--- src/rtl/i2c_pkg.sv ---
// Shared I2C definitions for the target core and the i2c_core master.
package i2c_pkg;

  typedef enum logic [2:0] {
    ST_IDLE      = 3'd0,
    ST_ADDR      = 3'd1,
    ST_ADDR_ACK  = 3'd2,
    ST_RX_BYTE   = 3'd3,
    ST_RX_ACK    = 3'd4,
    ST_TX_BYTE   = 3'd5,
    ST_TX_ACK    = 3'd6,
    ST_WAIT_STOP = 3'd7
  } i2c_state_e;

  localparam logic       I2C_READ     = 1'b1;
  localparam logic [6:0] I2C_GEN_CALL = 7'h00;
  localparam logic       I2C_ACK      = 1'b0;
  localparam logic       I2C_NACK     = 1'b1;

  // Address byte is {addr[6:0], rw}. General call is only honoured for writes.
  function automatic logic addr_match(input logic [7:0] addr_byte,
                                      input logic [6:0] own,
                                      input logic       gen_call_en);
    logic own_hit;
    logic gc_hit;
    own_hit = (addr_byte[7:1] == own);
    gc_hit  = gen_call_en && (addr_byte[7:1] == I2C_GEN_CALL) && (addr_byte[0] != I2C_READ);
    return own_hit || gc_hit;
  endfunction

endpackage

--- src/rtl/i2c_line_sync.sv ---
// SDA/SCL synchronizers plus edge/condition detection on the synchronized lines.
// The two chains have equal depth, so the relative order of SDA and SCL
// transitions seen by the logic matches the pins.
module i2c_line_sync #(
  parameter int SYNC_STAGES = 2
) (
  input  logic clk,
  input  logic rst_n,
  input  logic sda_i,
  input  logic scl_i,
  output logic sda_s,
  output logic scl_rise,
  output logic scl_fall,
  output logic start,
  output logic stop
);

  logic [SYNC_STAGES-1:0] sda_ff;
  logic [SYNC_STAGES-1:0] scl_ff;
  logic                   sda_prev;
  logic                   scl_prev;
  logic                   scl_s;

  // Synchronizer chains and edge-detect flops; idle bus level is high.
  always_ff @(posedge clk or negedge rst_n) begin
    if (!rst_n) begin
      sda_ff   <= '1;
      scl_ff   <= '1;
      sda_prev <= 1'b1;
      scl_prev <= 1'b1;
    end else begin
      sda_ff   <= {sda_ff[SYNC_STAGES-2:0], sda_i};
      scl_ff   <= {scl_ff[SYNC_STAGES-2:0], scl_i};
      sda_prev <= sda_ff[SYNC_STAGES-1];
      scl_prev <= scl_ff[SYNC_STAGES-1];
    end
  end

  assign sda_s = sda_ff[SYNC_STAGES-1];
  assign scl_s = scl_ff[SYNC_STAGES-1];

  // SCL must be high on both sides of the SDA edge for a bus condition.
  always_comb begin
    scl_rise = scl_s & ~scl_prev;
    scl_fall = ~scl_s & scl_prev;
    start    = scl_s & scl_prev & sda_prev & ~sda_s;
    stop     = scl_s & scl_prev & ~sda_prev & sda_s;
  end

endmodule

--- src/rtl/i2c_slave_core.sv ---
// I2C target: address match, write deserialization, read serialization.
// SDA is open-drain style (0 = pull low, 1 = release); no clock stretching.
//
//   state        | meaning
//   ST_IDLE      | bus free, waiting for START
//   ST_ADDR      | shifting in the address byte
//   ST_ADDR_ACK  | driving ACK for a matched address
//   ST_RX_BYTE   | shifting in a data byte from the master
//   ST_RX_ACK    | driving ACK/NACK for a received byte
//   ST_TX_BYTE   | driving a data byte to the master
//   ST_TX_ACK    | SDA released, sampling the master's ACK
//   ST_WAIT_STOP | not addressed / finished; ignore bits until START or STOP
//
// phase_q splits the two-fall ACK slots (0: waiting for the fall that starts
// the slot, 1: waiting for the fall that ends it) and, in ST_TX_BYTE, marks
// that all 8 bits were clocked so the next fall releases SDA.
module i2c_slave_core
  import i2c_pkg::*;
#(
  parameter int SYNC_STAGES = 2,
  parameter int GEN_CALL_EN = 0
) (
  input  logic       clk,
  input  logic       rst_n,
  input  logic [6:0] own_address,
  input  logic       sda_i,
  input  logic       scl_i,
  output logic       sda_o,
  input  logic       rx_ack_en,
  output logic [7:0] rx_data,
  output logic       rx_valid,
  input  logic [7:0] tx_data,
  output logic       tx_req,
  output logic       addr_hit,
  output logic       rw,
  output logic       busy
);

  logic sda_s;
  logic scl_rise;
  logic scl_fall;
  logic start;
  logic stop;

  i2c_line_sync #(
    .SYNC_STAGES (SYNC_STAGES)
  ) u_line_sync (
    .clk      (clk),
    .rst_n    (rst_n),
    .sda_i    (sda_i),
    .scl_i    (scl_i),
    .sda_s    (sda_s),
    .scl_rise (scl_rise),
    .scl_fall (scl_fall),
    .start    (start),
    .stop     (stop)
  );

  i2c_state_e state_q,    state_d;
  logic [2:0] bit_cnt_q,  bit_cnt_d;
  logic [7:0] shift_q,    shift_d;
  logic [7:0] tx_shift_q, tx_shift_d;
  logic       phase_q,    phase_d;
  logic       ack_sel_q,  ack_sel_d;
  logic       rw_q,       rw_d;
  logic       busy_q,     busy_d;
  logic       sda_q,      sda_d;
  logic [7:0] rx_data_q,  rx_data_d;
  logic       rx_valid_q, rx_valid_d;
  logic       tx_req_q,   tx_req_d;
  logic       hit_q,      hit_d;
  logic [7:0] shift_in;
  logic       gen_call_on;

  assign shift_in    = {shift_q[6:0], sda_s};
  assign gen_call_on = (GEN_CALL_EN != 0);

  // State and datapath registers; reset releases SDA without waiting for a clock.
  always_ff @(posedge clk or negedge rst_n) begin
    if (!rst_n) begin
      state_q    <= ST_IDLE;
      bit_cnt_q  <= '0;
      shift_q    <= '0;
      tx_shift_q <= '0;
      phase_q    <= 1'b0;
      ack_sel_q  <= 1'b0;
      rw_q       <= 1'b0;
      busy_q     <= 1'b0;
      sda_q      <= 1'b1;
      rx_data_q  <= '0;
      rx_valid_q <= 1'b0;
      tx_req_q   <= 1'b0;
      hit_q      <= 1'b0;
    end else begin
      state_q    <= state_d;
      bit_cnt_q  <= bit_cnt_d;
      shift_q    <= shift_d;
      tx_shift_q <= tx_shift_d;
      phase_q    <= phase_d;
      ack_sel_q  <= ack_sel_d;
      rw_q       <= rw_d;
      busy_q     <= busy_d;
      sda_q      <= sda_d;
      rx_data_q  <= rx_data_d;
      rx_valid_q <= rx_valid_d;
      tx_req_q   <= tx_req_d;
      hit_q      <= hit_d;
    end
  end

  // Next-state logic: STOP beats START, START beats any bit-level event.
  always_comb begin
    state_d    = state_q;
    bit_cnt_d  = bit_cnt_q;
    shift_d    = shift_q;
    tx_shift_d = tx_shift_q;
    phase_d    = phase_q;
    ack_sel_d  = ack_sel_q;
    rw_d       = rw_q;
    busy_d     = busy_q;
    sda_d      = sda_q;
    rx_data_d  = rx_data_q;
    rx_valid_d = 1'b0;
    tx_req_d   = 1'b0;
    hit_d      = 1'b0;

    if (stop) begin
      state_d = ST_IDLE;
      sda_d   = 1'b1;
      busy_d  = 1'b0;
      phase_d = 1'b0;
    end else if (start) begin
      state_d   = ST_ADDR;
      bit_cnt_d = '0;
      sda_d     = 1'b1;
      phase_d   = 1'b0;
    end else begin
      case (state_q)
        ST_ADDR: begin
          if (scl_rise) begin
            shift_d   = shift_in;
            bit_cnt_d = bit_cnt_q + 3'd1;
            if (bit_cnt_q == 3'd7) begin
              if (addr_match(shift_in, own_address, gen_call_on)) begin
                rw_d    = shift_in[0];
                hit_d   = 1'b1;
                busy_d  = 1'b1;
                phase_d = 1'b0;
                state_d = ST_ADDR_ACK;
              end else begin
                busy_d  = 1'b0;
                state_d = ST_WAIT_STOP;
              end
            end
          end
        end

        ST_ADDR_ACK: begin
          if (scl_rise && rw_q == I2C_READ) begin
            tx_shift_d = tx_data;
            tx_req_d   = 1'b1;
          end
          if (scl_fall) begin
            if (!phase_q) begin
              sda_d   = I2C_ACK;
              phase_d = 1'b1;
            end else begin
              phase_d   = 1'b0;
              bit_cnt_d = '0;
              if (rw_q == I2C_READ) begin
                sda_d      = tx_shift_q[7];
                tx_shift_d = {tx_shift_q[6:0], 1'b1};
                state_d    = ST_TX_BYTE;
              end else begin
                sda_d   = 1'b1;
                state_d = ST_RX_BYTE;
              end
            end
          end
        end

        ST_RX_BYTE: begin
          if (scl_rise) begin
            shift_d   = shift_in;
            bit_cnt_d = bit_cnt_q + 3'd1;
            if (bit_cnt_q == 3'd7) begin
              rx_data_d  = shift_in;
              rx_valid_d = 1'b1;
              ack_sel_d  = rx_ack_en;
              phase_d    = 1'b0;
              state_d    = ST_RX_ACK;
            end
          end
        end

        ST_RX_ACK: begin
          if (scl_fall) begin
            if (!phase_q) begin
              sda_d   = ack_sel_q ? I2C_ACK : I2C_NACK;
              phase_d = 1'b1;
            end else begin
              sda_d     = 1'b1;
              phase_d   = 1'b0;
              bit_cnt_d = '0;
              if (ack_sel_q) begin
                state_d = ST_RX_BYTE;
              end else begin
                busy_d  = 1'b0;
                state_d = ST_WAIT_STOP;
              end
            end
          end
        end

        // Bits are counted on rises; the fall after the 8th rise hands SDA back.
        ST_TX_BYTE: begin
          if (scl_rise) begin
            bit_cnt_d = bit_cnt_q + 3'd1;
            if (bit_cnt_q == 3'd7) begin
              phase_d = 1'b1;
            end
          end else if (scl_fall) begin
            if (phase_q) begin
              sda_d   = 1'b1;
              phase_d = 1'b0;
              state_d = ST_TX_ACK;
            end else begin
              sda_d      = tx_shift_q[7];
              tx_shift_d = {tx_shift_q[6:0], 1'b1};
            end
          end
        end

        ST_TX_ACK: begin
          if (scl_rise) begin
            if (sda_s == I2C_ACK) begin
              tx_shift_d = tx_data;
              tx_req_d   = 1'b1;
              bit_cnt_d  = '0;
              phase_d    = 1'b0;
              state_d    = ST_TX_BYTE;
            end else begin
              busy_d  = 1'b0;
              state_d = ST_WAIT_STOP;
            end
          end
        end

        ST_WAIT_STOP: begin
          sda_d = 1'b1;
        end

        default: begin
          sda_d = 1'b1;
        end
      endcase
    end
  end

  assign sda_o    = sda_q;
  assign rx_data  = rx_data_q;
  assign rx_valid = rx_valid_q;
  assign tx_req   = tx_req_q;
  assign addr_hit = hit_q;
  assign rw       = rw_q;
  assign busy     = busy_q;

endmodule

--- config.mk ---
export PLATFORM = ihp-sg13g2
export DESIGN_NAME = i2c_slave_core
export DESIGN_NICKNAME = d
export VERILOG_FILES = /design/src/rtl/i2c_pkg.sv /design/src/rtl/i2c_line_sync.sv /design/src/rtl/i2c_slave_core.sv
export SDC_FILE = /design/constraint.sdc
export NUM_CORES = 1
export LEC_CHECK = 0
export BUFFER_PORTS_ARGS = -buffer_cell sg13g2_buf_2
export CORE_UTILIZATION = 38
export CTS_BUF_LIST = sg13g2_buf_4 sg13g2_buf_8
export CTS_CLUSTER_SIZE = 7
export DETAILED_ROUTE_END_ITERATION = 10
export PLACE_DENSITY = 0.55
export SLEW_MARGIN = 40
export SYNTH_ARGS = -nofsm -noshare
export SYNTH_HDL_FRONTEND = slang
export SYNTH_SLANG_ARGS = --single-unit
--- constraint.sdc ---
create_clock -name clk -period 1.6 [get_ports clk]
set_input_delay 0.48 -clock clk [delete_from_list [all_inputs] [get_ports clk]]
set_output_delay 0.48 -clock clk [all_outputs]
set_load 0.1 [all_outputs]
==> impl_metrics.csv, run 1 <==
group,metric,value,unit
detailed_routing,dr.pass1.iters,4,
power,max-vdd-ir-drop,0.00493,V
logic_synthesis,netlist_area,4290,um^2
timing,tns,0,ns
detailed_routing,route.metal3.wl,3750,um
setup_path,path_max_fanout,8,
clock_network,h-tree-depth,3,
logic_synthesis,synth_cell_types,35,
setup_path,cp.buffers_inverters,1,
power,power_density,581,nW/um^2
setup_path,critPathCaptureType,"flip-flop",
global_route,antenna_found_initial,0,
layout,drive_gt1_share,19.7,%
clock_network,numCtsBuffers,9,
global_route,track_usage,5.76,%
floorplanning,initial_utilization,39.8,%
min_path,whs_path_depth,0,
floorplanning,dieWidth,141,um
status,outcome,"completed",
clock_network,clockRootBuffer,"buf_4",
place,hpwl,5960,um
timing,rsz0062_at_grt,"false",
setup_path,arrival,1.52,ns
timing,setup_violations,0,
detailed_routing,wl_metal4,143,um
timing,drv_slew,0,
min_path,hp-class,"flip-flop to flip-flop",
layout,n_antenna_cell,0,
place,dp_slack,0.0819,ns
setup_path,worstPathRequired,1.72,ns
clock_network,cts_hold_buf,0,
timing,drv_fanout,0,
detailed_routing,ant_nets,0,
logic_synthesis,ys_warn_count,1,
global_route,overflow,0,
setup_path,worst-path-stages,7,
timing,slew_headroom,86.8,%
clock_network,cts_sinks,43,
clock_network,cts_resized,0,
timing,hold_viol_final,0,
detailed_routing,drc_errors,0,
logic_synthesis,syn_nets,261,
detailed_routing,drt_iter0_drc,102,
power,power.total,2.79,mW
logic_synthesis,synth.yosys.seq_area_share,49.1,%
clock_network,clock_path_buffers,2,
setup_path,r2r_cells,7,
power,p_leak,391,nW
global_route,grt_pass1_vias,2075,
setup_path,slowest_delay,0.28,ns
timing,fmax,0.712,GHz
layout,final_core_util,44.6,%
logic_synthesis,ys_ff_latch,43,
floorplanning,taps,0,
logic_synthesis,synth.avg_cell_area,17.8,um^2
setup_path,critPathLaunchType,"flip-flop",
flow_run,maxCapViolCount,0,
detailed_routing,top_layer,"Metal4",
layout,design_area,4800,um^2
global_route,grt_max_degree,9,
logic_synthesis,synthCells,241,
floorplanning,rows,27,
clock_network,cts_setup_buffers,0,
clock_network,cts_tree,"done",
layout,synthToLayoutAreaGrowth,12.0,%
floorplanning,core_area,10800,um^2
clock_network,clkTransAtPathRegs,0.05,ns
setup_path,timing_worst_setup_path_type,"flip-flop to flip-flop",
setup_path,crit_path_top_delay_cell,"dfrbpq_1",
place,place_congestion,0.471,
place,portBuffers,33,
setup_path,path_cells,"nand3b_1 -> nor3_1 -> o21ai_1 -> buf_1 -> mux2_1 -> and2_1 -> a21o_1",
detailed_routing,wl,7840,um
floorplanning,dieArea,20000,um^2
detailed_routing,routed_via_density,6.17,
timing,post-route-worst-setup-slack,0.196,ns
setup_path,critPathTopFamily,"simple AND/OR/NAND/NOR gates",
clock_network,clock_latency,0.23,ns
layout,fin_nets,321,
floorplanning,die_h,141,um
timing,finalClockSkew,0.00608,ns
timing,tightest_slew,0.330,ns
timing,min_period,1.40,ns
detailed_routing,via_count,1877,
floorplanning,io_pins,34,
timing,fin_crit_sh,87.8,%
place,placed_cell_area,4650,um^2
detailed_routing,metal2_length,3950,um
global_route,grt_pass1_wl,12900,um
detailed_routing,routedWlPerCell,25.8,um
[per-layer routing]
metal | vias up | track usage, %
Metal2 | 847 | 13.9
Metal4 | 0 | 0
Metal1 | 1000 | -
Metal5 | - | 0
Metal3 | 30 | 9.60
[layout by cell type (no fill, tap or decap), types with 6 or more instances in the layout]
cell / count
nor2_1: 9
a21o_1: 9
buf_1: 20
nand2b_1: 9
nand3_1: 6
dfrbpq_1: 43
nand2_1: 21
buf_4: 9
a221oi_1: 9
mux2_1: 23
nor2b_1: 9
buf_2: 38
o21ai_1: 17
and2_1: 15
a21oi_1: 11
inv_1: 16
[synthesized netlist by cell type (all sizes together)]
cell type   n  share of area (%)
nor4        1               0.51
dfrbpq     43                 49
nand3b      4                1.2
a21o        9                2.7
a221oi      9                3.0
or2         2               0.47
o21ai      17                3.6
nor2       11                2.0
nand2b      9                1.9
nand3       6                1.3
inv        13                2.0
nor3        7                1.8
nor2b      11                2.5
xor2        4                1.4
a21oi      11                2.3
mux2       24                 10
buf         9                3.1
or4         1               0.34
nand4       2               0.51
nand2      21                3.6
a22oi       5                1.3
and3        2               0.59
and2       17                3.7
xnor2       3                1.0
[final timing paths]
path / start / to / slack [ns]
max: u_line_sync.scl_ff[1]$_DFF_PN1_ / tx_shift_q[4]$_DFFE_PN0P_ / 0.20
min: u_line_sync.scl_ff[0]$_DFF_PN1_ / u_line_sync.scl_ff[1]$_DFF_PN1_ / 0.20
max reg2reg: u_line_sync.scl_ff[1]$_DFF_PN1_ / tx_shift_q[4]$_DFFE_PN0P_ / 0.20
min reg2reg: u_line_sync.scl_ff[0]$_DFF_PN1_ / u_line_sync.scl_ff[1]$_DFF_PN1_ / 0.20
max in group asynchronous: rst_n / tx_shift_q[5]$_DFFE_PN0P_ / 0.76
min in group asynchronous: rst_n / sda_o$_DFFE_PN1P_ / 0.49
[report_power, final]
part / internal, mW / total, mW / switching (mW)
Combinational: 0.266 / 0.563 / 0.297
Clock: 0.216 / 0.467 / 0.250
Sequential: 1.65 / 1.76 / 0.113
[flip-flops by register name, indices dropped and copies added (netlist names)]
register,flops
ack_sel_q,1
addr_hit,1
bit_cnt_q,3
busy,1
phase_q,1
rw,1
rx_data,8
rx_valid,1
sda_o,1
shift_q,7
state_q,3
tx_req,1
tx_shift_q,8
u_line_sync.scl_ff,2
u_line_sync.scl_prev,1
u_line_sync.sda_ff,2
u_line_sync.sda_prev,1
[stage by stage]
step                      hold slack (ns)  std cells
after floorplan                     0.184        241
after global placement              0.186        290
after CTS                           0.202        304
after global routing                0.212        304
final                               0.197        304
after detailed placement            0.187        290
[area by class of cell]
cell class                      count  area (um^2)
Fill cell                         669         5970
Sequential cell                    43         2110
Multi-Input combinational cell    176         1970
Timing Repair Buffer               58          490
Clock buffer                        9          131
Inverter                           13         85.3
Clock inverter                      5         27.2
[logic make-up (layout without fill, tap and decap cells)]
| kind of cell | after synthesis | after routing | share of synthesized area (%) |
|---|---|---|---|
| xor gates and xnor gates | 7 | 7 | 2.37 |
| buffers and inverters | 22 | 85 | 5.12 |
| and+or+nand+nor | 94 | 94 | 20.3 |
| muxes | 24 | 24 | 10.2 |
| AOI/OAI and AO/OA | 51 | 51 | 12.9 |
| DFF | 43 | 43 | 49.1 |
Power figures use the tool's default switching activity.
==> inputs of run 2 (changes only) <==
Settings changed: RECOVER_POWER from default to 100.
==> impl_metrics.csv, run 2 (synthesis results as in run 1) <==
group,metric,value,unit
timing,finalClockSkew,0.00666,ns
clock_network,cts_setup_buffers,0,
status,outcome,"completed",
detailed_routing,wl,7820,um
floorplanning,io_pins,34,
detailed_routing,metal2_length,3980,um
timing,drv_slew,0,
setup_path,slowest_delay,0.28,ns
setup_path,r2r_start,"u_line_sync.scl_ff[1]$_DFF_PN1_",
clock_network,cts_resized,0,
setup_path,critPathTopFamily,"simple AND/OR/NAND/NOR gates",
timing,setup_violations,0,
floorplanning,core_area,10800,um^2
flow_run,maxCapViolCount,0,
detailed_routing,ant_nets,0,
clock_network,clock_latency,0.23,ns
timing,tns,0,ns
setup_path,path_max_fanout,8,
floorplanning,taps,0,
global_route,track_usage,5.76,%
setup_path,worstPathRequired,1.72,ns
setup_path,critPathLaunchType,"flip-flop",
layout,n_antenna_cell,0,
detailed_routing,drt_iter0_drc,81,
setup_path,r2r_cells,7,
power,power_density,585,nW/um^2
clock_network,h-tree-depth,3,
detailed_routing,routed_via_density,6.20,
timing,fin_crit_sh,88.2,%
detailed_routing,wl_metal4,118,um
clock_network,clkTransAtPathRegs,0.05,ns
clock_network,numCtsBuffers,9,
global_route,grt_pass1_wl,12900,um
timing,rsz0062_at_grt,"false",
min_path,hp-start,"u_line_sync.scl_ff[0]$_DFF_PN1_",
min_path,whs_path_depth,0,
place,place_congestion,0.471,
layout,final_common_cell,"dfrbpq_1",
detailed_routing,via_count,1885,
layout,drive_gt1_share,13.2,%
layout,fin_nets,321,
floorplanning,dieArea,20000,um^2
setup_path,crit_path_top_delay_cell,"dfrbpq_1",
layout,final_cell_mix,"dfrbpq_1, buf_1, mux2_1",
setup_path,r2r_slack,0.19,ns
floorplanning,initial_utilization,39.8,%
setup_path,arrival,1.53,ns
timing,tightest_slew,0.423,ns
floorplanning,dieWidth,141,um
clock_network,clock_path_buffers,2,
timing,min_period,1.41,ns
place,hpwl,5960,um
layout,synthToLayoutAreaGrowth,10.8,%
place,portBuffers,33,
setup_path,critPathCaptureType,"flip-flop",
setup_path,reg2reg_to,"tx_shift_q[4]$_DFFE_PN0P_",
detailed_routing,route.metal3.wl,3710,um
timing,drv_fanout,0,
clock_network,cts_sinks,43,
detailed_routing,routedWlPerCell,25.7,um
timing,holdWs,0.197,ns
floorplanning,die_h,141,um
clock_network,cts_hold_buf,0,
detailed_routing,dr.pass1.iters,4,
setup_path,timing_worst_setup_path_type,"flip-flop to flip-flop",
global_route,overflow,0,
global_route,grt_max_degree,9,
setup_path,cp.buffers_inverters,1,
timing,hold_viol_final,0,
min_path,hp-class,"flip-flop to flip-flop",
floorplanning,rows,27,
setup_path,path_cells,"nand3b_1 -> nor3_1 -> o21ai_1 -> buf_1 -> mux2_1 -> and2_1 -> a21o_1",
global_route,grt_pass1_vias,2075,
global_route,antenna_found_initial,0,
clock_network,clockRootBuffer,"buf_4",
timing,fmax,0.709,GHz
power,p_leak,390,nW
detailed_routing,drc_errors,0,
min_path,whs_endpoint,"u_line_sync.scl_ff[1]$_DFF_PN1_",
power,max-vdd-ir-drop,0.00762,V
clock_network,cts_tree,"done",
timing,slew_headroom,83.1,%
[run 2: changes by cell type in the layout (fill, tap and decap cells not counted)]
cell	previous run	this run
nor3_2	2	1
buf_1	20	38
nor4_2	1	0
buf_2	38	20
nor3_1	5	6
nor4_1	0	1
[run 2: area by class of cell]
cell class | instances | area [um^2]
flip-flops and latches | 43 | 2110
fillers | 682 | 6020
clock inverters | 5 | 27.2
repair buffers | 58 | 457
clock buffers | 9 | 131
multi-input cells | 176 | 1950
inverters | 13 | 85.3
[run 2: worst max-delay path by stage]
stage / startpoint / cells after the start / end / slack, ns
after floorplan: own_address[0] / 6 / state_q[0]$_DFFE_PN0P_ / 0.18
after global placement: own_address[0] / 8 / state_q[0]$_DFFE_PN0P_ / 0.10
after detailed placement: own_address[0] / 8 / state_q[0]$_DFFE_PN0P_ / 0.08
after CTS: u_line_sync.scl_ff[1]$_DFF_PN1_ / 7 / tx_shift_q[4]$_DFFE_PN0P_ / 0.20
after global routing: state_q[0]$_DFFE_PN0P_ / 6 / tx_shift_q[1]$_DFFE_PN0P_ / 0.09
final: u_line_sync.scl_ff[1]$_DFF_PN1_ / 7 / tx_shift_q[4]$_DFFE_PN0P_ / 0.19
[run 2: worst reg2reg max path, stage delays in order, from the launching register on]
cell and delay, ns:
dfrbpq_1 0.28, nand3b_1 0.26, nor3_1 0.15, o21ai_1 0.08, buf_1 0.17, mux2_1 0.17
and2_1 0.08, a21o_1 0.10
[run 2: through the flow]
stage	util, %	worst slack (ns)	cells	instance area (um^2)	power, mW
2_1_floorplan	-	0.177	241	4290	2.23
3_3_place_gp	43.1	0.102	290	4650	2.34
3_5_place_dp	43.1	0.0819	290	4650	2.34
4_1_cts	44.6	0.202	304	4800	2.80
5_1_grt	44.1	0.0896	304	4750	2.91
6_report	44.1	0.189	304	4750	2.78
[run 2: layer usage]
layer   GRT usage [%]  vias up  share of wire, %
Metal1              -      999                 -
Metal2           13.9      857                51
Metal3           9.60       27                47
Metal4              0        2               1.5
Metal5              0        -              0.15
[run 2: power breakdown]
group	switching, mW	internal (mW)
registers	0.111	1.65
logic	0.291	0.261
clock network	0.251	0.216
total	0.653	2.13
==> inputs of run 3 (changes only) <==
Settings changed: ABC_AREA from default to 1.
==> impl_metrics.csv, run 3 <==
group,metric,value,unit
status,outcome,"completed",
global_route,grt_pass1_wl,12300,um
setup_path,r2r_cells,10,
timing,slew_headroom,83.3,%
timing,finalClockSkew,0.00639,ns
setup_path,cp_common_cell,"nand2_1",
clock_network,clkTransAtPathRegs,0.05,ns
place,portBuffers,33,
detailed_routing,dr.pass1.iters,4,
clock_network,cts_setup_buffers,0,
layout,synthToLayoutAreaGrowth,11.2,%
setup_path,path_max_fanout,7,
place,hpwl,5980,um
setup_path,timing_worst_setup_path_type,"flip-flop to flip-flop",
logic_synthesis,synth_cell_types,26,
logic_synthesis,ys_warn_count,1,
layout,final_common_cell,"nand2_1",
layout,drive_gt1_share,13.9,%
logic_synthesis,synth.avg_cell_area,14.3,um^2
timing,drv_slew,0,
clock_network,h-tree-depth,3,
clock_network,numCtsBuffers,9,
logic_synthesis,synthCells,295,
global_route,grt_max_degree,9,
timing,rsz0062_at_grt,"false",
setup_path,critPathLaunchType,"flip-flop",
logic_synthesis,synth.most_common_cell,"nand2_1",
clock_network,cts_tree,"done",
timing,drv_fanout,0,
floorplanning,core_area,10700,um^2
detailed_routing,drc_errors,0,
floorplanning,die_h,140,um
logic_synthesis,yosysTopAreaCell,"dfrbpq_1",
setup_path,r2r_start,"state_q[1]$_DFFE_PN0P_",
clock_network,cts_hold_buf,0,
logic_synthesis,ys.flop_type,"dfrbpq_1",
timing,hold_viol_final,0,
floorplanning,initial_utilization,39.4,%
floorplanning,io_pins,34,
floorplanning,rows,27,
clock_network,clock_path_buffers,2,
global_route,track_usage,5.60,%
timing,tightest_slew,0.420,ns
detailed_routing,routedWlPerCell,22.0,um
setup_path,slowest_delay,0.29,ns
min_path,whs_path_depth,0,
setup_path,crit_path_top_delay_cell,"dfrbpq_1",
clock_network,clockRootBuffer,"buf_4",
setup_path,arrival,1.54,ns
logic_synthesis,synth.yosys.seq_area_share,49.9,%
logic_synthesis,ys_top_cells_by_area,"dfrbpq_1, nand2_1, o21ai_1",
floorplanning,dieArea,19700,um^2
setup_path,path_cells,"inv_4 -> nor2_1 -> nand2_1 -> nand2_2 -> nor2b_1 -> nand2_1 -> nor2b_1 -> nand2b_2 -> nand2_1 -> o21ai_1",
power,p_leak,394,nW
detailed_routing,via_count,1999,
power,power_density,753,nW/um^2
layout,final_cell_mix,"nand2_1, dfrbpq_1, o21ai_1",
timing,min_period,1.44,ns
place,place_congestion,0.465,
timing,fin_crit_sh,89.9,%
logic_synthesis,ys_ff_latch,43,
logic_synthesis,syn_nets,315,
setup_path,worstPathRequired,1.70,ns
floorplanning,dieWidth,140,um
global_route,overflow,0,
flow_run,maxCapViolCount,0,
power,power.total,3.53,mW
setup_path,critPathTopFamily,"simple AND/OR/NAND/NOR gates",
timing,fmax,0.695,GHz
logic_synthesis,synth.top_cell.area_share,49.9,%
global_route,grt_pass1_vias,2103,
clock_network,cts_sinks,43,
min_path,whs_endpoint,"u_line_sync.sda_ff[1]$_DFF_PN1_",
clock_network,clock_latency,0.23,ns
detailed_routing,routed_via_density,5.68,
setup_path,critPathCaptureType,"flip-flop",
min_path,hp-class,"flip-flop to flip-flop",
timing,tns,0,ns
setup_path,cp.buffers_inverters,1,
timing,setup_violations,0,
layout,fin_nets,369,
detailed_routing,drt_iter0_drc,84,
logic_synthesis,netlist_area,4220,um^2
power,max-vdd-ir-drop,0.00834,V
clock_network,cts_resized,0,
timing,holdWs,0.196,ns
detailed_routing,wl,7740,um
setup_path,r2r_slack,0.16,ns
logic_synthesis,synth_commonest_cells,"nand2_1, dfrbpq_1, o21ai_1, inv_1, nor2_1",
floorplanning,taps,0,
global_route,antenna_found_initial,0,
layout,n_antenna_cell,0,
detailed_routing,ant_nets,0,
min_path,hp-start,"u_line_sync.sda_ff[0]$_DFF_PN1_",
setup_path,reg2reg_to,"state_q[1]$_DFFE_PN0P_",
[run 3: cell types whose count changed in the layout (fill, tap and decap cells not counted), sizes merged, moves of 4 or more]
cell,change
o21ai,+19
a22oi,-5
mux2,-23
a221oi,-9
nand2,+75
and2,-17
nor2,+18
nor2b,-6
xnor2,+4
buf,-12
inv,+22
a21o,-9
[run 3: area by class of cell]
type	instances	area, um^2
inverters	35	214
repair buffers	46	367
flip-flops and latches	43	2110
clock buffers	9	131
clock inverters	5	27.2
fillers	685	6030
multi-input cells	214	1850
[run 3: worst max path at each step]
stage / cells past startpoint / slack, ns / endpoint / start
5_1_grt: 10 / 0.06 / tx_shift_q[7]$_DFFE_PN0P_ / state_q[1]$_DFFE_PN0P_
6_report: 10 / 0.16 / state_q[1]$_DFFE_PN0P_ / state_q[1]$_DFFE_PN0P_
3_3_place_gp: 8 / 0.22 / rw$_DFFE_PN0P_ / own_address[3]
3_5_place_dp: 11 / 0.24 / phase_q$_DFFE_PN0P_ / own_address[3]
4_1_cts: 10 / 0.22 / tx_shift_q[2]$_DFFE_PN0P_ / state_q[2]$_DFFE_PN0P_
2_1_floorplan: 7 / 0.40 / tx_shift_q[1]$_DFFE_PN0P_ / rw$_DFFE_PN0P_
[run 3: report_power, final]
part	switching, mW	internal (mW)	total, mW
Combinational	0.718	0.407	1.13
Clock	0.252	0.216	0.469
Sequential	0.137	1.80	1.94
Total	1.11	2.42	3.53
[run 3: cells by family after synthesis]
| group | synth area share, % |
|---|---|
| AOI/OAI and AO/OA | 10.7 |
| xor gates and xnor gates | 3.09 |
| buffers and inverters | 5.93 |
| DFF | 49.9 |
| muxes | 0.430 |
| and+or+nand+nor | 30.0 |
[run 3: stage by stage]
step	setup WS [ns]	instances	utilization [%]	area [um^2]
2_1_floorplan	0.398	295	-	4220
3_3_place_gp	0.221	338	42.8	4590
3_5_place_dp	0.242	338	42.8	4590
4_1_cts	0.220	352	44.2	4750
5_1_grt	0.0581	352	43.8	4690
6_report	0.161	352	43.8	4690
[run 3: worst register-to-register path, stage by stage (launching register included)]
cell and delay (ns):
dfrbpq_1 0.29, inv_4 0.06, nor2_1 0.16, nand2_1 0.20
nand2_2 0.07, nor2b_1 0.18, nand2_1 0.08, nor2b_1 0.09
nand2b_2 0.07, nand2_1 0.06, o21ai_1 0.05
[run 3: routing by layer]
layer	part of all wire (%)	vias up	routed length, um	GRT usage, %
Metal5	0	-	0	0
Metal4	3.1	0	240	0
Metal3	45	39	3490	9.43
Metal2	52	881	4010	13.4
Metal1	-	1079	-	-
